## src/rtl/score_display_mux_if.sv

```systemverilog
// Bus between the score logic and the 4-digit 7-segment display driver.
// Score patterns are active-high segment masks (bit6=a .. bit0=g); the
// display side drives active-low cathodes, anodes and the decimal point.
interface score_display_mux_if;
  logic [6:0] score_l;
  logic [6:0] score_r;
  logic [6:0] seg;
  logic [3:0] an;
  logic       dp;

  modport master (output score_l, output score_r, input seg, input an, input dp);
  modport slave  (input score_l, input score_r, output seg, output an, output dp);
endinterface

```

## src/rtl/score_display_mux.sv

```systemverilog
// Scans two score digits onto a 4-digit common-anode display (outer digits
// only, inner two blank) and blinks a digit a few times whenever its score
// changes. Score inputs are asynchronous and are filtered through a
// three-flop synchroniser that only accepts values stable for two samples.
module score_display_mux #(
  parameter int REFRESH_DIV = 25000,
  parameter int FLASH_DIV   = 250,
  parameter int FLASH_COUNT = 3
) (
  input  logic              dclk,
  input  logic              clr_n,
  score_display_mux_if.slave bus
);

  localparam int CNT_W = (REFRESH_DIV > 1) ? $clog2(REFRESH_DIV) : 1;
  localparam int PH_W  = (FLASH_DIV > 1) ? $clog2(FLASH_DIV) : 1;
  localparam int REM_W = $clog2(FLASH_COUNT + 1);

  localparam logic [CNT_W-1:0] CNT_LAST   = CNT_W'(REFRESH_DIV - 1);
  localparam logic [PH_W-1:0]  PH_LAST    = PH_W'(FLASH_DIV - 1);
  localparam logic [REM_W-1:0] REM_LOAD   = REM_W'(FLASH_COUNT);
  localparam logic [6:0]       DIGIT_ZERO = 7'b1111110;
  localparam logic [6:0]       SEG_BLANK  = 7'b1111111;

  typedef enum logic [1:0] {IDLE, OFF, ON} flash_state_e;

  // Side index 1 = left score, 0 = right score (matches mask {l,r}).
  logic [1:0][6:0] raw;
  logic [1:0][6:0] s1_q, s1_d, s2_q, s2_d, s3_q, s3_d, cap_q, cap_d;
  logic [1:0]      chg;

  logic [CNT_W-1:0] cnt_q, cnt_d;
  logic [1:0]       idx_q, idx_d;
  logic             tick;

  flash_state_e     state_q, state_d;
  logic [1:0]       mask_q, mask_d;
  logic [PH_W-1:0]  phase_q, phase_d;
  logic [REM_W-1:0] rem_q, rem_d;

  logic [3:0] an_q, an_d;
  logic [6:0] seg_q, seg_d;
  logic       blank_l, blank_r;

  assign raw = {bus.score_l, bus.score_r};

  // Synchroniser shift and capture of a value seen on two consecutive samples.
  always_comb begin
    s1_d  = raw;
    s2_d  = s1_q;
    s3_d  = s2_q;
    cap_d = cap_q;
    chg   = 2'b00;
    for (int i = 0; i < 2; i++) begin
      if ((s2_q[i] == s3_q[i]) && (s2_q[i] != cap_q[i])) begin
        cap_d[i] = s2_q[i];
        chg[i]   = 1'b1;
      end
    end
  end

  // Synchroniser and captured-score registers; reset shows a zero score.
  always_ff @(posedge dclk or negedge clr_n) begin
    if (!clr_n) begin
      s1_q  <= {2{DIGIT_ZERO}};
      s2_q  <= {2{DIGIT_ZERO}};
      s3_q  <= {2{DIGIT_ZERO}};
      cap_q <= {2{DIGIT_ZERO}};
    end else begin
      s1_q  <= s1_d;
      s2_q  <= s2_d;
      s3_q  <= s3_d;
      cap_q <= cap_d;
    end
  end

  // Scan divider and digit index; tick marks the last cycle of each digit slot.
  always_comb begin
    tick  = (cnt_q == CNT_LAST);
    cnt_d = tick ? '0 : cnt_q + CNT_W'(1);
    idx_d = tick ? idx_q + 2'd1 : idx_q;
  end

  // Scan counter and digit index registers.
  always_ff @(posedge dclk or negedge clr_n) begin
    if (!clr_n) begin
      cnt_q <= '0;
      idx_q <= 2'd0;
    end else begin
      cnt_q <= cnt_d;
      idx_q <= idx_d;
    end
  end

  // Flash sequencer: a score change always restarts the blink train, even
  // when it lands on the final ON expiry.
  always_comb begin
    state_d = state_q;
    mask_d  = mask_q;
    phase_d = phase_q;
    rem_d   = rem_q;
    if (|chg) begin
      state_d = OFF;
      mask_d  = mask_q | chg;
      phase_d = '0;
      rem_d   = REM_LOAD;
    end else begin
      case (state_q)
        OFF: begin
          if (tick) begin
            if (phase_q == PH_LAST) begin
              state_d = ON;
              phase_d = '0;
            end else begin
              phase_d = phase_q + PH_W'(1);
            end
          end
        end
        ON: begin
          if (tick) begin
            if (phase_q == PH_LAST) begin
              phase_d = '0;
              if (rem_q <= REM_W'(1)) begin
                state_d = IDLE;
                mask_d  = 2'b00;
                rem_d   = '0;
              end else begin
                state_d = OFF;
                rem_d   = rem_q - REM_W'(1);
              end
            end else begin
              phase_d = phase_q + PH_W'(1);
            end
          end
        end
        default: begin
          state_d = IDLE;
          mask_d  = 2'b00;
          phase_d = '0;
        end
      endcase
    end
  end

  // Flash sequencer state registers.
  always_ff @(posedge dclk or negedge clr_n) begin
    if (!clr_n) begin
      state_q <= IDLE;
      mask_q  <= 2'b00;
      phase_q <= '0;
      rem_q   <= '0;
    end else begin
      state_q <= state_d;
      mask_q  <= mask_d;
      phase_q <= phase_d;
      rem_q   <= rem_d;
    end
  end

  // Digit select: right score on an[0], left on an[3], inner digits blank.
  always_comb begin
    blank_l = (state_q == OFF) && mask_q[1];
    blank_r = (state_q == OFF) && mask_q[0];
    an_d    = 4'b1111;
    seg_d   = SEG_BLANK;
    case (idx_q)
      2'd0: begin
        an_d  = 4'b1110;
        seg_d = blank_r ? SEG_BLANK : ~cap_q[0];
      end
      2'd1: an_d = 4'b1101;
      2'd2: an_d = 4'b1011;
      default: begin
        an_d  = 4'b0111;
        seg_d = blank_l ? SEG_BLANK : ~cap_q[1];
      end
    endcase
  end

  // Registered display drive; reset turns every digit off immediately.
  always_ff @(posedge dclk or negedge clr_n) begin
    if (!clr_n) begin
      an_q  <= 4'b1111;
      seg_q <= SEG_BLANK;
    end else begin
      an_q  <= an_d;
      seg_q <= seg_d;
    end
  end

  assign bus.an  = an_q;
  assign bus.seg = seg_q;
  assign bus.dp  = 1'b1;

endmodule

```

## src/flat_wrapper.sv

```systemverilog
// flat-port wrapper written by rule: the top's interface ports become plain ports
module score_display_mux_flat 
#(
  parameter int REFRESH_DIV = 25000,
  parameter int FLASH_DIV   = 250,
  parameter int FLASH_COUNT = 3
)
  (dclk, clr_n, bus_score_l, bus_score_r, bus_seg, bus_an, bus_dp);
  score_display_mux_if bus_i ();
  input  logic dclk;
  input  logic clr_n;
  input wire logic [$bits(bus_i.score_l)-1:0] bus_score_l;
  input wire logic [$bits(bus_i.score_r)-1:0] bus_score_r;
  output wire logic [$bits(bus_i.seg)-1:0] bus_seg;
  output wire logic [$bits(bus_i.an)-1:0] bus_an;
  output wire logic [$bits(bus_i.dp)-1:0] bus_dp;
  assign bus_i.score_l = bus_score_l;
  assign bus_i.score_r = bus_score_r;
  assign bus_seg = bus_i.seg;
  assign bus_an = bus_i.an;
  assign bus_dp = bus_i.dp;
  score_display_mux #(.REFRESH_DIV(REFRESH_DIV), .FLASH_DIV(FLASH_DIV), .FLASH_COUNT(FLASH_COUNT)) u_core (.dclk(dclk), .clr_n(clr_n), .bus(bus_i));
endmodule
```

## config.mk

```make
export PLATFORM = asap7
export DESIGN_NAME = score_display_mux_flat
export DESIGN_NICKNAME = d
export VERILOG_FILES = /design/src/rtl/score_display_mux_if.sv /design/src/rtl/score_display_mux.sv /design/src/flat_wrapper.sv
export SDC_FILE = /design/constraint.sdc
export NUM_CORES = 1
export LEC_CHECK = 0
export CORE_MARGIN = 1
export CORE_UTILIZATION = 45
export CORNER = BC
export CTS_BUF_LIST = BUFx4_ASAP7_75t_R
export CTS_CLUSTER_SIZE = 28
export DETAILED_ROUTE_END_ITERATION = 6
export DONT_BUFFER_PORTS = 1
export PLACE_DENSITY = 0.64
export SYNTH_ARGS = -nofsm -noshare
export SYNTH_HDL_FRONTEND = slang
export SYNTH_SLANG_ARGS = --single-unit
```

## constraint.sdc

```tcl
# times in ps, capacitances in fF
create_clock -name dclk -period 640 [get_ports dclk]
set_input_delay 128 -clock dclk [delete_from_list [all_inputs] [get_ports dclk]]
set_output_delay 128 -clock dclk [all_outputs]
set_load 0.5 [all_outputs]
```

==> results.txt, run 1 <==
Along the worst hold path, the cell count comes to 1. The clock period minus worst slack came out at 227 ps. Once detail routing completed, the nets flagged for antenna violations numbered 0. The summed negative setup slack over all endpoints is 0 ps.

Summed over all layers, the global routing overflow is 0. The detailed router finished its first iteration with 77 violations. The max-capacitance violation count is 0. Measured against its own limit, the worst slew margin works out to 46.5%. The buffer levels on the longest clock path came out at 2. The layout overhead on the synthesized area came out at 13.2%. The required time of the worst setup path is 512 ps. The count of yosys warnings during synthesis came out at 1. The count of endpoints failing setup in the final report came out at 0.

The worst path buffer plus inverter count came out at 1. Grouping stages by cell kind, the critical path spends the most delay in flip-flops. For the pin with the worst max-slew slack, the measured transition is 171 ps. The buffer cell driving the clock tree root is BUFx4_ASAP7_75t_R. Leaving out fill and tap cells, the most frequent cell in the layout is TIEHIx1_ASAP7_75t_R. Setup repair after global routing left no endpoint under its margin. The largest individual stage delay along the critical path comes from the cell DFFASRHQNx1_ASAP7_75t_R.

The final standard cell utilization of the core came out at 52.4%. The overall die height is 13.6 um. The count of vias placed by the detailed router is 3,164.

The count of buffers added on input and output ports is 0. The first global-routing pass estimated 1370 um of wire. The worst setup path is captured at a primary output. The worst stage delay on the critical path is 42 ps. On the final layout, the worst clock skew is 4.16 ps. The cts-stage hold buffer count came out at 0. In the final layout, the share of cells above drive strength 1 is 22.9%. The post-synthesis instance area came out at 60.4 sq um. The detailed-route vias per instance came out at 5.94.

The pin count of the biggest net entering global routing is 99. The run finished with clean final reports. The worst register-to-register path has a setup slack of 413 ps. The top cell types in the final layout, fill and taps aside, are TIEHIx1_ASAP7_75t_R (99), DFFASRHQNx1_ASAP7_75t_R (98), INVx1_ASAP7_75t_R (65).

The mean cell area of the mapped netlist is 0.177 sq um. The classification of the worst-slack hold path is flip-flop to flip-flop. The worst register-to-register path ends at u_core.cnt_q[14].

The placer congestion estimate is 0.508. The count of cells resized by post-cts repair came out at 0. The startpoint of the lowest-slack register-to-register path is u_core.cnt_q[0]. The H-tree depth reported by CTS is 3.

The core region is 130 sq um. The clock drives 98 sinks. The maximum fanout encountered on the critical timing path came out at 1. The number of setup buffers added after CTS came out at 0.

The initial utilization of the core area, before any placement, comes to 46.3%. The count of distinct cell types in the synthesized netlist is 27. 0 antenna diodes ended up in the layout. The overall die area is 184 sq um.

The placement row count is 42. TritonCTS built the clock tree. The clock insertion delay at the later pin of the skew report is 50 ps. The final hold violation count came out at 0.

In the routed design, unresolved DRC markers number 0. The path with the worst hold slack has its endpoint at u_core.s2_q[9]. The worst setup path is of the flip-flop to primary output kind.

After clock tree synthesis, the clock-pin slew on the worst setup and hold paths is 22 ps. The number of nets in the layout is 460. The global-route usage over all layers is 5.85%.

The final critical path takes up 35.5% of the cycle. The number of iterations in the first detailed-routing pass is 4. The detailed-route wire length came out at 790 um.

STA classifies the critical path startpoint as a flip-flop. The arrival time of the worst setup path came out at 99 ps. In this run the power density over the cells is 6540 mW/mm^2. The worst supply voltage drop on vdd came out at 1950 uV. The static leakage is 29.0 nW. Synthesis handed over a netlist of 341 instances.

The startpoint identified for the worst hold timing path is u_core.s1_q[9]. The number of buffers created by CTS is 9. 28 I/O pins were placed. The number of cells on the worst reg-to-reg path is 5.

The signal on the critical path passes through INVx1. After detailed routing, the average wire length per cell comes to 1.48 um. The width of the chip is 13.6 um. The part of the Yosys area used for sequential elements is 61.5%.

The maximum achievable frequency came out at 4.40 GHz. The max-slew violation count is 0. The number of flip-flops and latches in the synthesized netlist is 98. The detailed-placement wirelength estimate is 553 um. The via count of the first global-routing pass came out at 3,022.
==> synth_stat cells <==
cell type                 n  share of area [%]
DFFASRHQNx1_ASAP7_75t_R  98                 62
INVx1_ASAP7_75t_R        65                4.7
NAND2x1_ASAP7_75t_R      23                3.3
XOR2x2_ASAP7_75t_R       22                5.8
OA21x2_ASAP7_75t_R       18                3.0
XNOR2x2_ASAP7_75t_R      18                4.8
OR3x1_ASAP7_75t_R        13                1.9
AND4x1_ASAP7_75t_R       11                1.9
OR4x1_ASAP7_75t_R        11                1.9
OA22x2_ASAP7_75t_R        9                2.2
AND2x2_ASAP7_75t_R        8                1.2
AND3x1_ASAP7_75t_R        8                1.2
OR2x2_ASAP7_75t_R         7                1.0
OAI21x1_ASAP7_75t_R       6                1.2
BUFx2_ASAP7_75t_R         3               0.36
BUFx3_ASAP7_75t_R         3               0.43
NOR2x1_ASAP7_75t_R        3               0.43
OR5x1_ASAP7_75t_R         3               0.58
AO21x1_ASAP7_75t_R        2               0.29
NOR3x1_ASAP7_75t_R        2               0.53
OA211x2_ASAP7_75t_R       2               0.39
AND5x1_ASAP7_75t_R        1               0.19
AO211x2_ASAP7_75t_R       1               0.39
AOI21x1_ASAP7_75t_R       1               0.19
NOR2x2_ASAP7_75t_R        1               0.24
OA31x2_ASAP7_75t_R        1               0.36
TIEHIx1_ASAP7_75t_R       1              0.072
==> cells by family (layout without fill, tap and decap cells) <==
| group | after synthesis | after routing | share of synthesized area (%) |
|---|---|---|---|
| compound gates | 40 | 40 | 8.00 |
| xor+xnor | 40 | 40 | 10.6 |
| buf+inv | 71 | 81 | 5.51 |
| flops | 98 | 98 | 61.5 |
| other cells | 1 | 99 | 0.0725 |
| simple gates | 91 | 91 | 14.3 |
==> through the flow <==
step                      setup WS [ps]  area [sq um]  cells  hold WS (ps)  power, mW
final                               413          68.3    533          29.4      0.447
after global routing                407          68.3    533          31.1      0.462
after CTS                           411          68.3    533          29.8      0.449
after detailed placement            419          66.6    517          31.1      0.330
after global placement              421          66.6    517          30.9      0.329
after floorplan                     425          64.6    439          30.8      0.321
==> final cells by class <==
cell class / instances / area [sq um]
Clock buffer: 10 / 1.02
Clock inverter: 6 / 0.700
Fill cell: 655 / 62.1
Inverter: 65 / 2.84
Multi-Input combinational cell: 171 / 19.8
Sequential cell: 98 / 37.1
Tap cell: 84 / 2.45
Tie cell: 99 / 4.33
==> worst max-delay path by stage <==
| stage | from | end | slack (ps) | cells after the start |
|---|---|---|---|---|
| after global placement | u_core.cnt_q[0] | u_core.cnt_q[14] | 421 | 5 |
| after detailed placement | u_core.cnt_q[0] | u_core.cnt_q[14] | 419 | 5 |
| after CTS | u_core.bus.seg[4] | bus_seg[4] | 411 | 1 |
| final | u_core.bus.seg[4] | bus_seg[4] | 413 | 1 |
| after global routing | u_core.bus.seg[4] | bus_seg[4] | 407 | 1 |
| after floorplan | u_core.cnt_q[0] | u_core.cnt_q[14] | 425 | 5 |
==> per-layer routing <==
layer  vias to the layer above  GRT usage, %  share of wire, %  routed length, um
M1                        1193             -                 -                  -
M2                        1801          13.0                39                306
M3                         142          11.1                49                388
M4                          28          2.15               8.2                 65
M5                           0          2.73               3.8                 30
M6                           0             0                 0                  0
M7                           -             0                 0                  0
==> power by group <==
part / total (mW) / internal (mW) / leakage [nW] / switching [mW]
sequential: 0.236 / 0.214 / 11.2 / 0.0223
combinational: 0.0886 / 0.0557 / 16.7 / 0.0329
clock: 0.122 / 0.0432 / 1.12 / 0.0788
==> flip-flops by register name (all words and copies together), names as in the netlist <==
| name | count |
|---|---|
| u_core.bus.an | 4 |
| u_core.bus.seg | 7 |
| u_core.cap_q | 14 |
| u_core.cnt_q | 15 |
| u_core.idx_q | 2 |
| u_core.mask_q | 2 |
| u_core.phase_q | 8 |
| u_core.rem_q | 2 |
| u_core.s1_q | 14 |
| u_core.s2_q | 14 |
| u_core.s3_q | 14 |
| u_core.state_q | 2 |
(Power assumes the default switching activity.)
==> run 2, diff against run 1 <==
==> constraint.sdc (replaced) <==
# times in ps, capacitances in fF
create_clock -name dclk -period 210 [get_ports dclk]
set_input_delay 42 -clock dclk [delete_from_list [all_inputs] [get_ports dclk]]
set_output_delay 42 -clock dclk [all_outputs]
set_load 0.5 [all_outputs]
==> run 2 against run 1 <==
  * Die area is the same
  * Hold slack lost 24 ps
  * Count of clock-buffer cells in the layout shrank 1
  * Clock skew shrank 0.23 ps
  * Final cell count grew 12%
  * Power grew to 3.1 times the previous value
  * Highest routed layer unchanged
==> results.txt, run 2 (synthesis results as in run 1) <==
The clock period minus worst slack is 205 ps. The number of sinks on the clock net is 98. The routed wire length per instance is 1.43 um. The number of filler instances in the final layout is 667. The worst stage delay on the critical path is 57 ps. The highest layer touched by signal routing is M5. The tree is rooted in a BUFx4_ASAP7_75t_R. The clock-pin slew on the worst setup and hold paths came out at 21 ps. Counting flops per register, the top entry is u_core.cnt_q.

The slowest stage of the critical path is the DFFASRHQNx1_ASAP7_75t_R cell. At the pin with the least slew margin, the transition time is 171 ps. The startpoint kind of the worst setup timing path is a flip-flop. The max-slew violation count was 0.

The count of endpoints failing setup in the final report came out at 0. The detailed-placement wirelength estimate came out at 591 um. Counting the buffers created by CTS gives 9. The count of vias placed by the detailed router is 3,404. The register with the most flip-flops in the layout has 15 of them.

Setup repair after global routing left no endpoint under its margin. The summed negative setup slack over all endpoints is 0 ps. Leaving out fill and tap cells, the most frequent cell in the layout is TIEHIx1_ASAP7_75t_R.

In this run, the number of DRC markers left after iteration 0 of detailed routing was 76. The residual DRC count came out at 0. The H-tree generated during clock tree synthesis spans 3 levels. The final instance area came out at 73.5 sq um.

STA puts the critical path data required time at 246 ps. Headroom to the max-slew limit came out at 46.6%. The die covers 184 sq um. The initial utilization of the core area, before any placement, comes to 46.3%. The pin count of the biggest net entering global routing came out at 99. The total overflow left after global routing is 0. Summing all placed instances gives a cell area of 68.4 sq um. The number of iterations in the first detailed-routing pass came out at 3.

The global-route usage over all layers is 6.30%. The share of layout cells above drive strength 1 is 33.0%. For this design the top-level I/O count stands at 28. The power density normalized to cell area is 18,900 mW/mm^2. The CTS tree is built.

IR analysis of the VDD net gives a maximum drop of 5090 uV. The setup path with the least slack is of type flip-flop to flip-flop. The detailed-route wire length came out at 857 um. The routed wire length on M3 is 443 um. The final hold violation count came out at 0. The number of nets in the layout came out at 526. The critical path goes through XOR2x2, OR4x1, OA211x2, BUFx6f, NAND2x1, OA21x2. The width of the chip came out at 13.6 um. Port buffering added 0 buffers.

The maximum clock skew at final layout is 3.93 ps. For this design the static power due to leakage is 34.4 nW. The via count of the first global-routing pass came out at 3,339. The max-capacitance violation count came out at 0. The die is 13.6 um tall. STA classifies the critical path endpoint as a flip-flop.

The wire length of the first global-routing pass is 1470 um. The placer congestion estimate came out at 0.515. Counting along the longest clock path gives a buffer depth of 2.

The final antenna-violating net count came out at 0. The maximum achievable frequency is 4.89 GHz. At the later pin of the worst-skew pair, clock insertion delay measures 49 ps.

The area inside the core boundary is 130 sq um. The layout overhead on the synthesized area is 21.7%. The arrival time of the worst setup path is 241 ps. The post-route fraction of the period consumed by the critical path came out at 97.4%. The detailed-routed wire length on M4 came out at 57 um. The run finished with clean final reports.

The placement row count came out at 42. The number of antenna diodes in the final layout is 0. Leaving out fill and tap cells, the most frequent cells in the layout are TIEHIx1_ASAP7_75t_R (99), DFFASRHQNx1_ASAP7_75t_R (98), INVx1_ASAP7_75t_R (65). The detailed-routing wirelength on M2 came out at 323 um. In this run the worst path has a maximum fanout of 12. Dividing the detail-routed via count by the number of cells gives 5.68. The classification of the worst-slack hold path is input port to asynchronous set/reset pin.
[run 2: worst paths after layout]
| path | end | slack (ps) | depth (start not counted) | startpoint |
|---|---|---|---|---|
| hold / removal | u_core.s2_q[0] | 5 | 1 | clr_n |
| setup / recovery | u_core.cap_q[10] | 5 | 6 | u_core.s2_q[9] |
| max in group asynchronous | u_core.bus.an[1] | 120 | 1 | clr_n |
| setup reg to reg | u_core.cap_q[10] | 5 | 6 | u_core.s2_q[9] |
| min in group dclk | u_core.s1_q[6] | 12 | 3 | bus_score_r[6] |
| hold reg to reg | u_core.s2_q[5] | 29 | 1 | u_core.s1_q[5] |
[run 2: what timing repair did]
| action | in CTS | in global routing |
|---|---|---|
| endpoints found under the setup margin | 0 | 4 |
| endpoints found under the hold margin | 112 | 1 |
| setup buffers | 0 | 4 |
| hold buffers | 42 | 1 |
[run 2: layout make-up]
| cell class | count | area, sq um | area share (%) |
|---|---|---|---|
| Sequential cell | 98 | 37.1 | 50.6 |
| Clock inverter | 7 | 0.554 | 0.754 |
| Timing Repair Buffer | 66 | 5.37 | 7.30 |
| Multi-Input combinational cell | 171 | 19.9 | 27.0 |
| Tie cell | 99 | 4.33 | 5.89 |
| Clock buffer | 9 | 0.919 | 1.25 |
| Inverter | 65 | 2.84 | 3.87 |
| Tap cell | 84 | 2.45 | 3.33 |
[run 2: through the flow]
step                utilization (%)  setup WS [ps]  instances  hold slack [ps]  total power, mW
floorplan                         -         0.0913        439             16.2            0.980
finish                         56.3           5.46        599             5.10             1.39
global route                   56.3           1.25        599             3.25             1.44
CTS                            56.0           3.03        594            0.293             1.40
global placement               52.4           9.90        536             30.9             1.00
detailed placement             52.4           6.89        536             31.2             1.01
[run 2: report_power, final]
part	switching, mW	internal (mW)
Combinational	0.121	0.185
Clock	0.240	0.122
Sequential	0.0675	0.652
[run 2: critical path: cells and delay by family, from the launching register on]
family          cells  cell delay, ps
flops               1              57
compound gates      2              50
simple gates        2              35
xor+xnor            1              24
buf+inv             1              23
[run 2: metal layers]
layer / vias to the layer above / global-route usage, %
M4: 29 / 2.07
M7: - / 0
M1: 1325 / -
M3: 116 / 13.0
M5: 0 / 2.94
M2: 1934 / 13.1
M6: 0 / 0
==> run 3, diff against run 2 <==
==> constraint.sdc (replaced) <==
# times in ps, capacitances in fF
create_clock -name dclk -period 210 [get_ports dclk]
set_input_delay 10.5 -clock dclk [delete_from_list [all_inputs] [get_ports dclk]]
set_output_delay 10.5 -clock dclk [all_outputs]
set_load 0.5 [all_outputs]
==> run 3 against run 2 <==
  * Cell area increased by 3.1%
  * Critical path depth down 1
  * Combinational power increased by 5%
  * Hold slack worse by 0.14 ps
  * Largest cell class unchanged
  * Utilization grew 1.7 points
  * Maximum frequency down 1.1%
  * Count of clock-buffer cells in the layout did not move
  * Highest routed layer unchanged
==> results.txt, run 3 (synthesis results as in run 1) <==
Global routing used 6.69% of the available tracks. The number of I/O port buffers came out at 0. 0 antenna diodes ended up in the layout.

The initial utilization of the core area, before any placement, comes to 46.3%. The residual DRC count came out at 0. In this run the vertical extent of the chip is 13.6 um.

The wire length of the first global-routing pass came out at 1560 um. The share of power burned in combinational logic is 22.8%. The routed wire length per instance is 1.46 um.

The buffer levels on the longest clock path came out at 2. The leading cell type in the layout, fill and taps excluded is TIEHIx1_ASAP7_75t_R. The cell area after placement is 68.4 sq um.

The max-capacitance violation count is 0. The worst hold slack after final layout is 4.96 ps. On the final layout, the worst clock skew is 4.38 ps. The H-tree depth reported by CTS is 3. The HPWL after detailed placement is 591 um. Dividing the final minimum period by the clock period gives 98.5%.

The layout overhead on the synthesized area came out at 25.4%. The count of vias placed by the detailed router came out at 3,579. Walking the worst path, the cells encountered are XOR2x2, OR4x1, OA211x2, NOR2x2, AND4x1. Data on the critical path arrives at its endpoint at 241 ps.

The area inside the core boundary is 130 sq um. Sequential cells burn 51.3% of the power. The count of endpoints failing setup in the final report is 0.

The run finished with clean final reports. The worst setup path is launched from a flip-flop. The final instance area came out at 75.7 sq um. The worst pin sits at a relative slew slack of 56.9%. The die covers 184 sq um. The worst stage delay on the critical path came out at 57 ps.

The number of stages on the worst setup path came out at 5. The total overflow reported by the global router is 0. Clock tree synthesis selected as its root buffer the cell BUFx4_ASAP7_75t_R. For this run, the top clock speed supported by timing is 4.84 GHz. Net switching is 31.0% of the power. Summed over all cells, the static leakage comes to 35.6 nW. Internal power comes to 968 uW. Of all nets on the critical path, the largest fanout is 10. The worst supply voltage drop on vdd came out at 5160 uV.

The first TritonRoute pass finished after 3 iterations. The pin count of the biggest net entering global routing is 61. The summed negative setup slack over all endpoints came out at 0 ps. CTS saw 98 sinks.

The power density normalized to cell area is 18,500 mW/mm^2. The clock insertion delay at the later pin of the skew report is 50 ps. The flip-flop count of the largest register after layout is 15.

The clock-pin slew on the worst setup and hold paths is 23 ps. The share of total power in the clock network is 25.9%. The floorplan has 42 rows.

The clock period minus worst slack came out at 207 ps. The share of layout cells above drive strength 1 came out at 36.8%. The critical path is of the flip-flop to flip-flop type. The final antenna-violating net count is 0.

Among all stages on the critical path, the largest delay is contributed by DFFASRHQNx1_ASAP7_75t_R. The placer congestion estimate came out at 0.515. The classification of the worst-slack hold path is input port to flip-flop. STA puts the critical path data required time at 245 ps.

Setup repair after global routing could not meet its margin everywhere. The max-slew violation count came out at 0. The switching power summed over all nets came out at 434 uW.

The largest register by flop count is u_core.cnt_q. The top cell family by delay on the critical path is simple AND/OR/NAND/NOR gates. In the layout the commonest cells are TIEHIx1_ASAP7_75t_R (99), DFFASRHQNx1_ASAP7_75t_R (98), BUFx2_ASAP7_75t_R (74). The number of nets in the layout came out at 557. The endpoint type of the worst setup path is a flip-flop. The number of cells on the worst hold path came out at 5. The actual slew at the worst max-slew pin is 138 ps. For this design the top-level I/O count stands at 28. The detailed-route vias per instance came out at 5.68. The total power is 1.40 mW.

The CTS tree is built. Counting cells, the worst reg-to-reg path comes to 5. The via count of the first global-routing pass came out at 3,530.

The initial DRC count is 96. The final hold violation count came out at 0. The worst path buffer plus inverter count came out at 0. From left edge to right edge, the die measures 13.6 um. The detailed-route wire length is 919 um. The number of buffers created by CTS is 9.
## run 3: final timing paths
check | startpoint | endpoint | slack (ps)
setup / recovery | u_core.s2_q[9] | u_core.phase_q[7] | 3
hold / removal | bus_score_r[4] | u_core.s1_q[4] | 5
setup reg to reg | u_core.s2_q[9] | u_core.phase_q[7] | 3
hold reg to reg | u_core.s1_q[5] | u_core.s2_q[5] | 29
max in group asynchronous | clr_n | u_core.phase_q[6] | 107
min in group asynchronous | clr_n | u_core.s1_q[4] | 10
## run 3: area by class of cell
cell class	count	area, sq um
clock buffer	9	0.919
clock inverter	7	0.554
fill	673	54.7
inverter	65	2.84
multi-input combinational	171	19.9
sequential	98	37.1
tap	84	2.45
tie	99	4.33
timing repair buffer	97	7.61
## run 3: power by group through the flow
stage	combinational [mW]	clock [mW]	sequential, mW
floorplan	0.254	0	0.725
global placement	0.268	0	0.735
detailed placement	0.272	0	0.736
CTS	0.320	0.370	0.720
global route	0.337	0.389	0.726
finish	0.320	0.363	0.720
## run 3: worst reg2reg max path, stage by stage (launching register included)
cell and delay (ps):
DFFASRHQNx1_ASAP7_75t_R 57, XOR2x2_ASAP7_75t_R 25, OR4x1_ASAP7_75t_R 26, OA211x2_ASAP7_75t_R 33, NOR2x2_ASAP7_75t_R 24, AND4x1_ASAP7_75t_R 27
## run 3: repair_timing
action | in CTS | in global routing
setup endpoints to repair | 0 | 4
endpoints found under the hold margin | 112 | 0
hold buffers | 75 | 0
setup buffers | 0 | 3
## run 3: stage by stage
step	utilization [%]	worst slack, ps	cells
final	58.0	3.25	630
after global routing	58.0	-0.299	630
after CTS	57.8	3.03	627
after detailed placement	52.4	6.89	536
after global placement	52.4	9.90	536
after floorplan	-	0.0913	439
## run 3: metal layers
| layer | wire [um] | global-route usage (%) | part of all wire [%] |
|---|---|---|---|
| M4 | 61 | 2.04 | 6.6 |
| M5 | 31 | 2.89 | 3.4 |
| M6 | 0 | 0 | 0 |
| M3 | 479 | 13.9 | 52 |
| M2 | 346 | 14.0 | 38 |
| M7 | 0 | 0 | 0 |
